===== config.mk =====
export PLATFORM = asap7
export DESIGN_NAME = sensor_avg_seq_flat
export DESIGN_NICKNAME = d
export VERILOG_FILES = /design/src/rtl/sensor_avg_seq_if.sv /design/src/rtl/sensor_avg_seq.sv /design/src/flat_wrapper.sv
export SDC_FILE = /design/constraint.sdc
export NUM_CORES = 1
export LEC_CHECK = 0
export ABC_AREA = 1
export BUFFER_PORTS_ARGS = -buffer_cell BUFx3_ASAP7_75t_R
export CAP_MARGIN = 20
export CELL_PAD_IN_SITES_DETAIL_PLACEMENT = 0
export CELL_PAD_IN_SITES_GLOBAL_PLACEMENT = 2
export CORE_UTILIZATION = 41
export CORNER = WC
export DETAILED_ROUTE_END_ITERATION = 10
export PLACE_DENSITY = 0.8
export SLEW_MARGIN = 20
export SYNTH_ARGS = -nofsm -noshare
export SYNTH_HDL_FRONTEND = slang
export SYNTH_SLANG_ARGS = --single-unit

===== constraint.sdc =====
# times in ps, capacitances in fF
create_clock -name clk -period 590 [get_ports clk]
set_clock_uncertainty 10 [all_clocks]
set_input_delay 177 -clock clk [delete_from_list [all_inputs] [get_ports clk]]
set_output_delay 177 -clock clk [all_outputs]
set_load 10 [all_outputs]

===== src/rtl/sensor_avg_seq_if.sv =====
// Bundle between the conversion sequencer, the A2D converter and the downstream consumer.
//   en        : round scheduling enable
//   strt/chnl : conversion request and channel select to the A2D
//   cmplt/a2d : A2D completion pulse and result
//   temp_avg, press_avg, rdy, err : published averages, update pulse, timeout flag
// master = sequencer side, slave = converter / environment side.
interface sensor_avg_seq_if;
  logic        en;
  logic        strt;
  logic        chnl;
  logic        cmplt;
  logic [15:0] a2d;
  logic [15:0] temp_avg;
  logic [15:0] press_avg;
  logic        rdy;
  logic        err;

  modport master (
    input  en, cmplt, a2d,
    output strt, chnl, temp_avg, press_avg, rdy, err
  );

  modport slave (
    output en, cmplt, a2d,
    input  strt, chnl, temp_avg, press_avg, rdy, err
  );
endinterface


===== src/rtl/sensor_avg_seq.sv =====
// Conversion sequencer and averager.
// Runs a round of 2*2^NSAMP_LOG2 conversions alternating temperature (CH0) and
// pressure (CH1) every PERIOD idle cycles while enabled. Publishes floor averages
// with a one-cycle rdy pulse, and flags err when the A2D fails to answer in time.
// Ports:
//   clk   : system clock
//   rst_n : asynchronous active-low reset
//   bus   : sensor_avg_seq_if.master (en, strt, chnl, cmplt, a2d, averages, rdy, err)
module sensor_avg_seq #(
  parameter int unsigned PERIOD     = 1024,
  parameter int unsigned NSAMP_LOG2 = 2,
  parameter int unsigned TIMEOUT    = 32
) (
  input logic               clk,
  input logic               rst_n,
  sensor_avg_seq_if.master  bus
);

  localparam int unsigned ACC_W = 16 + NSAMP_LOG2;
  localparam int unsigned IDX_W = NSAMP_LOG2 + 1;
  localparam int unsigned NCONV = 2 ** (NSAMP_LOG2 + 1);
  localparam int unsigned TMR_W = $clog2(PERIOD);
  localparam int unsigned TO_W  = $clog2(TIMEOUT);

  localparam logic [TMR_W-1:0] TMR_LAST = TMR_W'(PERIOD - 1);
  localparam logic [IDX_W-1:0] IDX_LAST = IDX_W'(NCONV - 1);
  localparam logic [TO_W-1:0]  TO_LAST  = TO_W'(TIMEOUT - 1);

  typedef enum logic [1:0] {StIdle, StStart, StWait, StNext} state_e;

  state_e             state_q, state_d;
  logic [TMR_W-1:0]   tmr_q, tmr_d;
  logic [IDX_W-1:0]   idx_q, idx_d;
  logic [TO_W-1:0]    tout_q, tout_d;
  logic [ACC_W-1:0]   temp_acc_q, temp_acc_d;
  logic [ACC_W-1:0]   press_acc_q, press_acc_d;
  logic [15:0]        temp_avg_q, temp_avg_d;
  logic [15:0]        press_avg_q, press_avg_d;
  logic               rdy_q, rdy_d;
  logic               err_q, err_d;

  always_comb begin
    state_d     = state_q;
    tmr_d       = tmr_q;
    idx_d       = idx_q;
    tout_d      = tout_q;
    temp_acc_d  = temp_acc_q;
    press_acc_d = press_acc_q;
    temp_avg_d  = temp_avg_q;
    press_avg_d = press_avg_q;
    rdy_d       = 1'b0;
    err_d       = err_q;

    unique case (state_q)
      StIdle: begin
        if (bus.en) begin
          if (tmr_q == TMR_LAST) begin
            tmr_d       = '0;
            temp_acc_d  = '0;
            press_acc_d = '0;
            idx_d       = '0;
            err_d       = 1'b0;
            state_d     = StStart;
          end else begin
            tmr_d = tmr_q + TMR_W'(1);
          end
        end else begin
          tmr_d = '0;
        end
      end
      StStart: begin
        tout_d  = '0;
        state_d = StWait;
      end
      StWait: begin
        // A completion in the final allowed cycle still counts.
        if (bus.cmplt) begin
          if (idx_q[0]) press_acc_d = press_acc_q + ACC_W'(bus.a2d);
          else          temp_acc_d  = temp_acc_q + ACC_W'(bus.a2d);
          state_d = StNext;
        end else if (tout_q == TO_LAST) begin
          err_d   = 1'b1;
          tmr_d   = '0;
          state_d = StIdle;
        end else begin
          tout_d = tout_q + TO_W'(1);
        end
      end
      StNext: begin
        if (idx_q == IDX_LAST) begin
          temp_avg_d  = temp_acc_q[ACC_W-1:NSAMP_LOG2];
          press_avg_d = press_acc_q[ACC_W-1:NSAMP_LOG2];
          rdy_d       = 1'b1;
          tmr_d       = '0;
          state_d     = StIdle;
        end else begin
          idx_d   = idx_q + IDX_W'(1);
          state_d = StStart;
        end
      end
      default: state_d = StIdle;
    endcase
  end

  always_ff @(posedge clk or negedge rst_n) begin
    if (!rst_n) begin
      state_q     <= StIdle;
      tmr_q       <= '0;
      idx_q       <= '0;
      tout_q      <= '0;
      temp_acc_q  <= '0;
      press_acc_q <= '0;
      temp_avg_q  <= '0;
      press_avg_q <= '0;
      rdy_q       <= 1'b0;
      err_q       <= 1'b0;
    end else begin
      state_q     <= state_d;
      tmr_q       <= tmr_d;
      idx_q       <= idx_d;
      tout_q      <= tout_d;
      temp_acc_q  <= temp_acc_d;
      press_acc_q <= press_acc_d;
      temp_avg_q  <= temp_avg_d;
      press_avg_q <= press_avg_d;
      rdy_q       <= rdy_d;
      err_q       <= err_d;
    end
  end

  // strt is a decode of the state flop, so it drops with the asynchronous reset.
  // The conversion index only moves in StNext, which keeps chnl stable through cmplt.
  assign bus.strt      = (state_q == StStart);
  assign bus.chnl      = idx_q[0];
  assign bus.temp_avg  = temp_avg_q;
  assign bus.press_avg = press_avg_q;
  assign bus.rdy       = rdy_q;
  assign bus.err       = err_q;

endmodule


===== src/flat_wrapper.sv =====
// flat-port wrapper written by rule: the top's interface ports become plain ports
module sensor_avg_seq_flat 
#(
  parameter int unsigned PERIOD     = 1024,
  parameter int unsigned NSAMP_LOG2 = 2,
  parameter int unsigned TIMEOUT    = 32
)
  (clk, rst_n, bus_en, bus_cmplt, bus_a2d, bus_strt, bus_chnl, bus_temp_avg, bus_press_avg, bus_rdy, bus_err);
  sensor_avg_seq_if bus_i ();
  input logic clk;
  input logic rst_n;
  input wire logic [$bits(bus_i.en)-1:0] bus_en;
  input wire logic [$bits(bus_i.cmplt)-1:0] bus_cmplt;
  input wire logic [$bits(bus_i.a2d)-1:0] bus_a2d;
  output wire logic [$bits(bus_i.strt)-1:0] bus_strt;
  output wire logic [$bits(bus_i.chnl)-1:0] bus_chnl;
  output wire logic [$bits(bus_i.temp_avg)-1:0] bus_temp_avg;
  output wire logic [$bits(bus_i.press_avg)-1:0] bus_press_avg;
  output wire logic [$bits(bus_i.rdy)-1:0] bus_rdy;
  output wire logic [$bits(bus_i.err)-1:0] bus_err;
  assign bus_i.en = bus_en;
  assign bus_i.cmplt = bus_cmplt;
  assign bus_i.a2d = bus_a2d;
  assign bus_strt = bus_i.strt;
  assign bus_chnl = bus_i.chnl;
  assign bus_temp_avg = bus_i.temp_avg;
  assign bus_press_avg = bus_i.press_avg;
  assign bus_rdy = bus_i.rdy;
  assign bus_err = bus_i.err;
  sensor_avg_seq #(.PERIOD(PERIOD), .NSAMP_LOG2(NSAMP_LOG2), .TIMEOUT(TIMEOUT)) u_core (.clk(clk), .rst_n(rst_n), .bus(bus_i));
endmodule

==> reports/qor.yml, run 1 <==
outcome:
  outcome: "completed"
die:
  initial_cell_density_of_the_core: 0.417
  chipWidth_um: 17.6
  floorplan.die.height_um: 17.6
  boundaryPins: 56
  die-area_um2: 310
  num_rows: 57
  fp.coreArea_um2: 239
cells_and_area:
  final_area_um2: 112
  layout_commonest_cell: "INVx1_ASAP7_75t_R"
  drive_gt1_frac: 0.228
  area.growth.synth_to_final_pct: 12.7
  final_cell_mix: "INVx1_ASAP7_75t_R, NOR2x1_ASAP7_75t_R, DFFASRHQNx1_ASAP7_75t_R, TIEHIx1_ASAP7_75t_R, NAND2x1_ASAP7_75t_R"
  antenna_cells_inserted: 0
  final_net_count: 950
  fillCellCount: 1276
  stdcell_count: 1047
clock_tree:
  cts_made_buffers: 9
  cts_max_path_buffers: 2
  cts_tree: "built"
  cts_repair_resize_count: 0
  cts_setup_buffers: 0
  clock-sinks: 90
  clock_tree.root_cell: "BUFx4_ASAP7_75t_R"
  worst_setup_hold_path_clk_slew_ps: 44
  post_cts_hold_buffer_count: 0
  clock_tree.htree_level_count: 3
  worst_skew_pair.late_latency_ps: 98
critical_path:
  worst_path_largest_cell_delay_ps: 137
  worstPathRequired_ps: 403
  reg2reg_setup_slack_ps: 93
  worstReg2RegStart: "u_core.tout_q[0]$_DFFE_PN0P_"
  worst_path_max_fanout: 6
  worst-endpoint-arrival_ps: 377
  setup.worst_path.start_class: "flop"
  cp_cell_instances: "INVx2 -> NOR2x2 -> BUFx3"
  worstReg2RegEnd: "u_core.tmr_q[2]$_DFFE_PN0P_"
  worst_r2r_path_depth: 10
  critical-path-slowest-cell: "DFFASRHQNx1_ASAP7_75t_R"
  critPathKind: "flop to output pin"
  sort_of_element_at_the_end_of_the_critical_path: "output pin"
timing:
  finalHoldViolations: 0
  final-max-slew-violation-count: 0
  setup_tns_ps: 0
  setup_ws_ps: 26.0
  maximum_clock_frequency_mhz: 1770
  setup_viol_count_final: 0
  post_route_minimum_period_ps: 564
  post_route_clock_period_utilization: 0.956
  rsz0062_at_grt: "no"
  worst_slew_margin: 0.372
  worst_hold_slack_ps: 80.8
  slew_of_the_pin_with_the_lowest_slew_margin_ps: 201
detailed_routing:
  routed-via-count: 6594
  routedWlPerCell_um: 1.84
  route.detailed.vias_per_inst: 6.30
  wirelength_mm: 1.92
  antenna_left: 0
  initialDrtViolationCount: 83
  drt_pre_antenna_iters: 4
  remaining_drc_errors: 0
place:
  pre_cts_ws_ps: 14.9
  number_of_port_buffers: 55
  placed_area_um2: 111
  place.gp.congestion: 0.563
  hpwlAfterDp_mm: 1.55
  dp_cells: 1031
global_route:
  grt.total_usage: 0.0792
  grt_pass1_vias: 6426
  maximum_number_of_pins_on_one_net_before_global_route_repair: 45
  wire_length_of_the_first_global_routing_pass_mm: 3.13
  grt_remaining_overflow: 0
synth:
  synth_compound_gate_area_share: 0.220
  synthAdderAreaFrac: 0.00541
  synth_cell_type_count: 36
  synth_comb_area_leader: "simple AND/OR/NAND/NOR gates"
  yosysSeqAreaShare: 0.342
  synth_xor_area_frac: 0.0774
  synth_top_area_share: 0.342
  post_synthesis_cell_area_um2: 99.8
  ys_seq_elements: 90
  async_reset_ff_frac: 1.00
  netlist_instances: 783
  synthDominantAreaCellType: "DFFASRHQNx1_ASAP7_75t_R"
  yosys_warnings: 1
  synth-main-ff-cell: "DFFASRHQNx1_ASAP7_75t_R"
  synth.avg_cell_area_um2: 0.127
  synthTopCellsByArea: "DFFASRHQNx1_ASAP7_75t_R, NOR2x1_ASAP7_75t_R, OAI21x1_ASAP7_75t_R"
  synth_simple_gate_area_frac: 0.263
run:
  maxCapViolations: 0
pwr:
  powerDensity_nw_per_um2: 2090
  power.ir.vdd_worst_mv: 0.773
  power_frac_comb: 0.232
  power.switching_mw: 0.0880
  leakage_nw: 1230
  share_clk_of_total_power: 0.351
  cell_internal_pwr_mw: 0.146
  switching_share: 0.375
  power.sequential.fraction: 0.416
worst_hold_path:
  worst_hold_startpoint: "u_core.press_acc_q[0]$_DFFE_PN0P_"
  hold_depth: 1
  hp-class: "flop to flop"
  hold_path_end: "u_core.press_acc_q[0]$_DFFE_PN0P_"
## how the worst max path moves through the flow
stage                                        from                                end  slack [ps]  cells past startpoint
finish              u_core.state_q[1]$_DFFE_PN0P_                           bus_strt          26                      3
CTS                 u_core.state_q[1]$_DFFE_PN0P_                           bus_strt          20                      3
global placement                       bus_a2d[0]  u_core.temp_acc_q[17]$_DFFE_PN0P_          22                     12
detailed placement                     bus_a2d[0]  u_core.temp_acc_q[17]$_DFFE_PN0P_          15                     12
floorplan                              bus_a2d[0]  u_core.temp_acc_q[17]$_DFFE_PN0P_          33                     11
global route        u_core.state_q[1]$_DFFE_PN0P_                           bus_strt           8                      3
## power groups by stage
stage               clock network [mW]  logic (mW)  registers (mW)
floorplan                            0      0.0446           0.101
global placement                     0      0.0543           0.101
detailed placement                   0      0.0546           0.101
CTS                             0.0857      0.0548          0.0977
global route                    0.0897      0.0578          0.0979
finish                          0.0825      0.0546          0.0977
## flip-flops by register name (all words and copies together) (netlist names)
name / count
u_core.bus.press_avg: 16
u_core.idx_q: 3
u_core.state_q: 2
u_core.bus.temp_avg: 16
u_core.tout_q: 5
u_core.bus.rdy: 1
u_core.bus.err: 1
u_core.temp_acc_q: 18
u_core.press_acc_q: 18
u_core.tmr_q: 10
## final cells by class
type | instances | area [um^2] | share of cell area
clock inverters | 5 | 0.656 | 0.00583
multi-input cells | 517 | 56.5 | 0.502
tie cells | 90 | 3.94 | 0.0350
well taps | 114 | 3.32 | 0.0295
repair buffers | 69 | 5.99 | 0.0533
flip-flops and latches | 90 | 34.1 | 0.303
inverters | 151 | 6.79 | 0.0604
clock buffers | 11 | 1.17 | 0.0104
## cells in the mapped netlist, types with 11 or more instances
| library cell | n |
|---|---|
| AND3x1_ASAP7_75t_R | 13 |
| OAI22x1_ASAP7_75t_R | 21 |
| NOR2x1_ASAP7_75t_R | 101 |
| OAI21x1_ASAP7_75t_R | 74 |
| NAND2x1_ASAP7_75t_R | 79 |
| AO21x1_ASAP7_75t_R | 44 |
| XNOR2x2_ASAP7_75t_R | 19 |
| AND2x2_ASAP7_75t_R | 36 |
| INVx2_ASAP7_75t_R | 11 |
| INVx1_ASAP7_75t_R | 139 |
| AOI21x1_ASAP7_75t_R | 42 |
| DFFASRHQNx1_ASAP7_75t_R | 90 |
| XOR2x2_ASAP7_75t_R | 27 |
## worst max-delay path, delay by kind of cell, from the launching register on
kind | cells | cell delay (ps)
buffers and inverters | 2 | 102
DFF | 1 | 137
and+or+nand+nor | 1 | 40
## per-stage QoR
step / utilization / power [mW]
6_report: 0.470 / 0.235
3_5_place_dp: 0.462 / 0.156
2_1_floorplan: - / 0.145
3_3_place_gp: 0.462 / 0.155
5_1_grt: 0.470 / 0.245
4_1_cts: 0.470 / 0.238
## kinds of logic after synthesis
kind of cell / after synthesis
compound gates: 195
xor+xnor: 48
simple gates: 271
buf+inv: 175
fa+ha+maj: 3
flops: 90
other cells: 1
## per-layer routing
layer,global-route usage,vias up,share of wire,routed length (um)
M1,-,2628,-,-
M2,0.182,3679,0.40,774
M3,0.167,245,0.51,976
M4,0.0157,42,0.061,117
M5,0.0213,0,0.028,53
M6,0,0,0,0
M7,0,-,0,0
No activity file was read; power rests on OpenSTA's default activity.
==> inputs of run 2 (changes only) <==
- CELL_PAD_IN_SITES_DETAIL_PLACEMENT: 0 -> 1
==> reports/qor.yml, run 2 (synthesis gave the netlist of run 1 again) <==
die:
  num_rows: 57
  initial_cell_density_of_the_core: 0.417
  fp.coreArea_um2: 239
  die-area_um2: 310
  boundaryPins: 56
  chipWidth_um: 17.6
  floorplan.die.height_um: 17.6
global_route:
  wire_length_of_the_first_global_routing_pass_mm: 3.31
  grt_pass1_vias: 6788
  grt.total_usage: 0.0831
  maximum_number_of_pins_on_one_net_before_global_route_repair: 45
  grt_remaining_overflow: 0
cells_and_area:
  stdcell_count: 1046
  drive_gt1_frac: 0.227
  largest_registers_ranked_by_flip_flop_count: "u_core.press_acc_q x18, u_core.temp_acc_q x18"
  final_cell_mix: "INVx1_ASAP7_75t_R, NOR2x1_ASAP7_75t_R, DFFASRHQNx1_ASAP7_75t_R, TIEHIx1_ASAP7_75t_R, NAND2x1_ASAP7_75t_R"
  layout_commonest_cell: "INVx1_ASAP7_75t_R"
  area.growth.synth_to_final_pct: 12.4
  final_core_util: 0.469
  antenna_cells_inserted: 0
  final_net_count: 950
  final_area_um2: 112
place:
  dp_cells: 1031
  place.gp.congestion: 0.563
  number_of_port_buffers: 55
  pre_cts_ws_ps: 15.5
  hpwlAfterDp_mm: 1.64
  placed_area_um2: 111
detailed_routing:
  antenna_left: 0
  routed-via-count: 6626
  drt_pre_antenna_iters: 4
  route.detailed.vias_per_inst: 6.33
  remaining_drc_errors: 0
  wirelength_mm: 2.01
  routedWlPerCell_um: 1.93
  initialDrtViolationCount: 98
outcome:
  outcome: "completed"
clock_tree:
  post_cts_hold_buffer_count: 0
  cts_made_buffers: 9
  cts_max_path_buffers: 2
  clock-sinks: 90
  cts_setup_buffers: 0
  worst_setup_hold_path_clk_slew_ps: 40
  cts_tree: "built"
  worst_skew_pair.late_latency_ps: 97
  cts_repair_resize_count: 0
  clock_tree.htree_level_count: 3
  clock_tree.root_cell: "BUFx4_ASAP7_75t_R"
critical_path:
  critical-path-slowest-cell: "DFFASRHQNx1_ASAP7_75t_R"
  cp_cell_instances: "INVx2 -> NOR2x2 -> BUFx3"
  worst-endpoint-arrival_ps: 379
  worst_path_largest_cell_delay_ps: 137
  worstPathRequired_ps: 403
  critical_path_buf_inv_count: 2
  worst_path_max_fanout: 6
  worst_path_dominant_cell_family: "flip-flops"
  critPathKind: "flop to output pin"
  setup.worst_path.start_class: "flop"
  sort_of_element_at_the_end_of_the_critical_path: "output pin"
pwr:
  leakage_nw: 1230
  powerDensity_nw_per_um2: 2070
  power.ir.vdd_worst_mv: 0.761
  post-layout-total-power_mw: 0.232
timing:
  setup_viol_count_final: 0
  slew_of_the_pin_with_the_lowest_slew_margin_ps: 199
  setup_tns_ps: 0
  post_route_minimum_period_ps: 566
  worst_hold_slack_ps: 81.2
  rsz0062_at_grt: "no"
  maximum_clock_frequency_mhz: 1770
  finalHoldViolations: 0
  final-max-slew-violation-count: 0
  setup_ws_ps: 23.7
  post_route_clock_period_utilization: 0.960
  worst_slew_margin: 0.378
worst_hold_path:
  hp-class: "flop to flop"
run:
  maxCapViolations: 0
-- run 2: cell types whose count changed in the layout (fill, tap and decap cells not counted), sizes merged --
cell | before | now
CKINVDC | 1 | 0
-- run 2: worst paths after layout --
check | from | slack [ps] | cells after the start | endpoint
max reg2reg | u_core.tout_q[0]$_DFFE_PN0P_ | 87 | 10 | u_core.tmr_q[2]$_DFFE_PN0P_
max | u_core.state_q[1]$_DFFE_PN0P_ | 24 | 3 | bus_strt
min in group asynchronous | rst_n | 88 | 1 | u_core.press_acc_q[11]$_DFFE_PN0P_
min | u_core.temp_acc_q[17]$_DFFE_PN0P_ | 81 | 1 | u_core.temp_acc_q[17]$_DFFE_PN0P_
max in group asynchronous | rst_n | 333 | 2 | u_core.press_acc_q[1]$_DFFE_PN0P_
min reg2reg | u_core.temp_acc_q[17]$_DFFE_PN0P_ | 81 | 1 | u_core.temp_acc_q[17]$_DFFE_PN0P_
-- run 2: cell type report --
| type | instances | area [um^2] |
|---|---|---|
| clock inverter | 4 | 0.335 |
| tap | 114 | 3.32 |
| tie | 90 | 3.94 |
| multi-input combinational | 517 | 56.5 |
| sequential | 90 | 34.1 |
| inverter | 151 | 6.79 |
| timing repair buffer | 69 | 5.99 |
| clock buffer | 11 | 1.17 |
| fill | 1640 | 127 |
-- run 2: where the power goes --
part	internal, mW	switching, mW	leakage [nW]
logic	0.0204	0.0335	1010
registers	0.0942	0.00337	200
clock network	0.0300	0.0494	24.4
-- run 2: routing by layer --
layer	vias up	track usage	routed length [um]	part of all wire
M5	0	0.0156	41	0.020
M2	3760	0.190	808	0.40
M7	-	0	0	0
M6	0	0	0	0
M4	40	0.0194	105	0.052
M1	2627	-	-	-
M3	199	0.178	1060	0.53
==> inputs of run 3 (changes only) <==
- CELL_PAD_IN_SITES_GLOBAL_PLACEMENT: 2 -> 1
- CORE_UTILIZATION: 41 -> 49
==> reports/qor.yml, run 3 (synthesis gave the netlist of run 1 again) <==
die:
  boundaryPins: 56
  fp.coreArea_um2: 199
  die-area_um2: 265
  initial_cell_density_of_the_core: 0.501
  chipWidth_um: 16.3
  num_rows: 52
  floorplan.die.height_um: 16.3
clock_tree:
  worst_setup_hold_path_clk_slew_ps: 47
  clock-sinks: 90
  cts_setup_buffers: 0
  cts_max_path_buffers: 2
  clock_tree.htree_level_count: 3
  post_cts_hold_buffer_count: 0
  cts_repair_resize_count: 0
  cts_tree: "built"
  worst_skew_pair.late_latency_ps: 98
  cts_made_buffers: 9
  clock_tree.root_cell: "BUFx4_ASAP7_75t_R"
detailed_routing:
  remaining_drc_errors: 0
  initialDrtViolationCount: 147
  drt_pre_antenna_iters: 4
  route.detailed.vias_per_inst: 6.44
  wirelength_mm: 1.99
  antenna_left: 0
  routed-via-count: 6687
  routedWlPerCell_um: 1.91
place:
  dp_cells: 1023
  hpwlAfterDp_mm: 1.62
  place.gp.congestion: 0.603
  placed_area_um2: 111
  number_of_port_buffers: 55
critical_path:
  critical_path_buf_inv_count: 2
  reg2reg_setup_slack_ps: 59
  worst_path_dominant_cell_family: "flip-flops"
  worst_path_largest_cell_delay_ps: 139
  worstPathRequired_ps: 403
  worst_path_max_fanout: 6
  critPathKind: "flop to output pin"
  critical-path-slowest-cell: "DFFASRHQNx1_ASAP7_75t_R"
  cp_cell_instances: "INVx2 -> NOR2x2 -> BUFx3"
  sort_of_element_at_the_end_of_the_critical_path: "output pin"
  setup.worst_path.start_class: "flop"
  worst-endpoint-arrival_ps: 382
timing:
  maximum_clock_frequency_mhz: 1760
  slew_of_the_pin_with_the_lowest_slew_margin_ps: 213
  worst_slew_margin: 0.334
  finalHoldViolations: 0
  post_route_minimum_period_ps: 569
  setup_tns_ps: 0
  post_route_clock_period_utilization: 0.965
  setup_viol_count_final: 0
  rsz0062_at_grt: "no"
  final-max-slew-violation-count: 0
global_route:
  grt_remaining_overflow: 0
  grt.total_usage: 0.0950
  grt_pass1_vias: 6825
  maximum_number_of_pins_on_one_net_before_global_route_repair: 49
  wire_length_of_the_first_global_routing_pass_mm: 3.27
cells_and_area:
  area.growth.synth_to_final_pct: 13.0
  final_net_count: 952
  stdcell_count: 1039
  largest_registers_ranked_by_flip_flop_count: "u_core.press_acc_q x18, u_core.temp_acc_q x18"
  final_cell_mix: "INVx1_ASAP7_75t_R, NOR2x1_ASAP7_75t_R, DFFASRHQNx1_ASAP7_75t_R, TIEHIx1_ASAP7_75t_R, NAND2x1_ASAP7_75t_R"
  layout_commonest_cell: "INVx1_ASAP7_75t_R"
  drive_gt1_frac: 0.230
  antenna_cells_inserted: 0
  final_area_um2: 113
pwr:
  switching_share: 0.392
  powerDensity_nw_per_um2: 2100
  power.ir.vdd_worst_mv: 1.29
  power_frac_comb: 0.232
  share_clk_of_total_power: 0.356
  power.switching_mw: 0.0930
  cell_internal_pwr_mw: 0.143
  leakage_nw: 1240
  post-layout-total-power_mw: 0.237
  power.sequential.fraction: 0.412
worst_hold_path:
  hp-class: "flop to flop"
run:
  maxCapViolations: 0
outcome:
  outcome: "completed"
-- run 3: changes by cell type in the layout (fill, tap and decap cells not counted) --
cell,delta
BUFx6f_ASAP7_75t_R,+3
BUFx5_ASAP7_75t_R,-2
CKINVDCx5p33_ASAP7_75t_R,+2
INVx6_ASAP7_75t_R,+2
BUFx8_ASAP7_75t_R,-1
INVx3_ASAP7_75t_R,-1
INVx4_ASAP7_75t_R,-1
INVx5_ASAP7_75t_R,+1
-- run 3: stage by stage --
step | utilization | hold WS, ps | setup slack (ps)
3_5_place_dp | 0.555 | 80.4 | 15.3
4_1_cts | 0.565 | 80.8 | 18.7
3_3_place_gp | 0.555 | 81.0 | 21.4
6_report | 0.565 | 81.0 | 20.9
5_1_grt | 0.565 | 82.9 | 5.27
2_1_floorplan | - | 76.5 | 33.2
-- run 3: cell type report --
class                   count  area, um^2
clock buffers               9       0.919
clock inverters             7        1.15
fillers                  1486        86.7
inverters                 151        6.79
multi-input cells         517        56.5
flip-flops and latches     90        34.1
well taps                 104        3.03
tie cells                  90        3.94
repair buffers             71        6.27
-- run 3: worst paths after layout --
| path | endpoint | startpoint | cells past startpoint |
|---|---|---|---|
| worst max-delay path | bus_strt | u_core.state_q[1]$_DFFE_PN0P_ | 3 |
| worst min-delay path | u_core.temp_acc_q[8]$_DFFE_PN0P_ | u_core.temp_acc_q[8]$_DFFE_PN0P_ | 1 |
| worst max register to register | u_core.temp_acc_q[9]$_DFFE_PN0P_ | u_core.tmr_q[1]$_DFFE_PN0P_ | 7 |
| worst min register to register | u_core.temp_acc_q[8]$_DFFE_PN0P_ | u_core.temp_acc_q[8]$_DFFE_PN0P_ | 1 |
| max in group asynchronous | u_core.press_acc_q[10]$_DFFE_PN0P_ | rst_n | 2 |
| min in group asynchronous | u_core.bus.press_avg[13]$_DFFE_PN0P_ | rst_n | 1 |
-- run 3: power by group through the flow --
stage	registers, mW	clock network [mW]	logic [mW]
6_report	0.0977	0.0844	0.0550
3_5_place_dp	0.101	0	0.0548
5_1_grt	0.0979	0.0897	0.0581
4_1_cts	0.0977	0.0859	0.0550
2_1_floorplan	0.101	0	0.0446
3_3_place_gp	0.101	0	0.0539
-- run 3: routing by layer --
layer	up-vias	track usage	wire length [um]
M5	2	0.0218	55
M1	2632	-	-
M6	2	0	0
M3	253	0.210	1040
M7	-	0	1
M2	3748	0.204	748
M4	50	0.0231	139
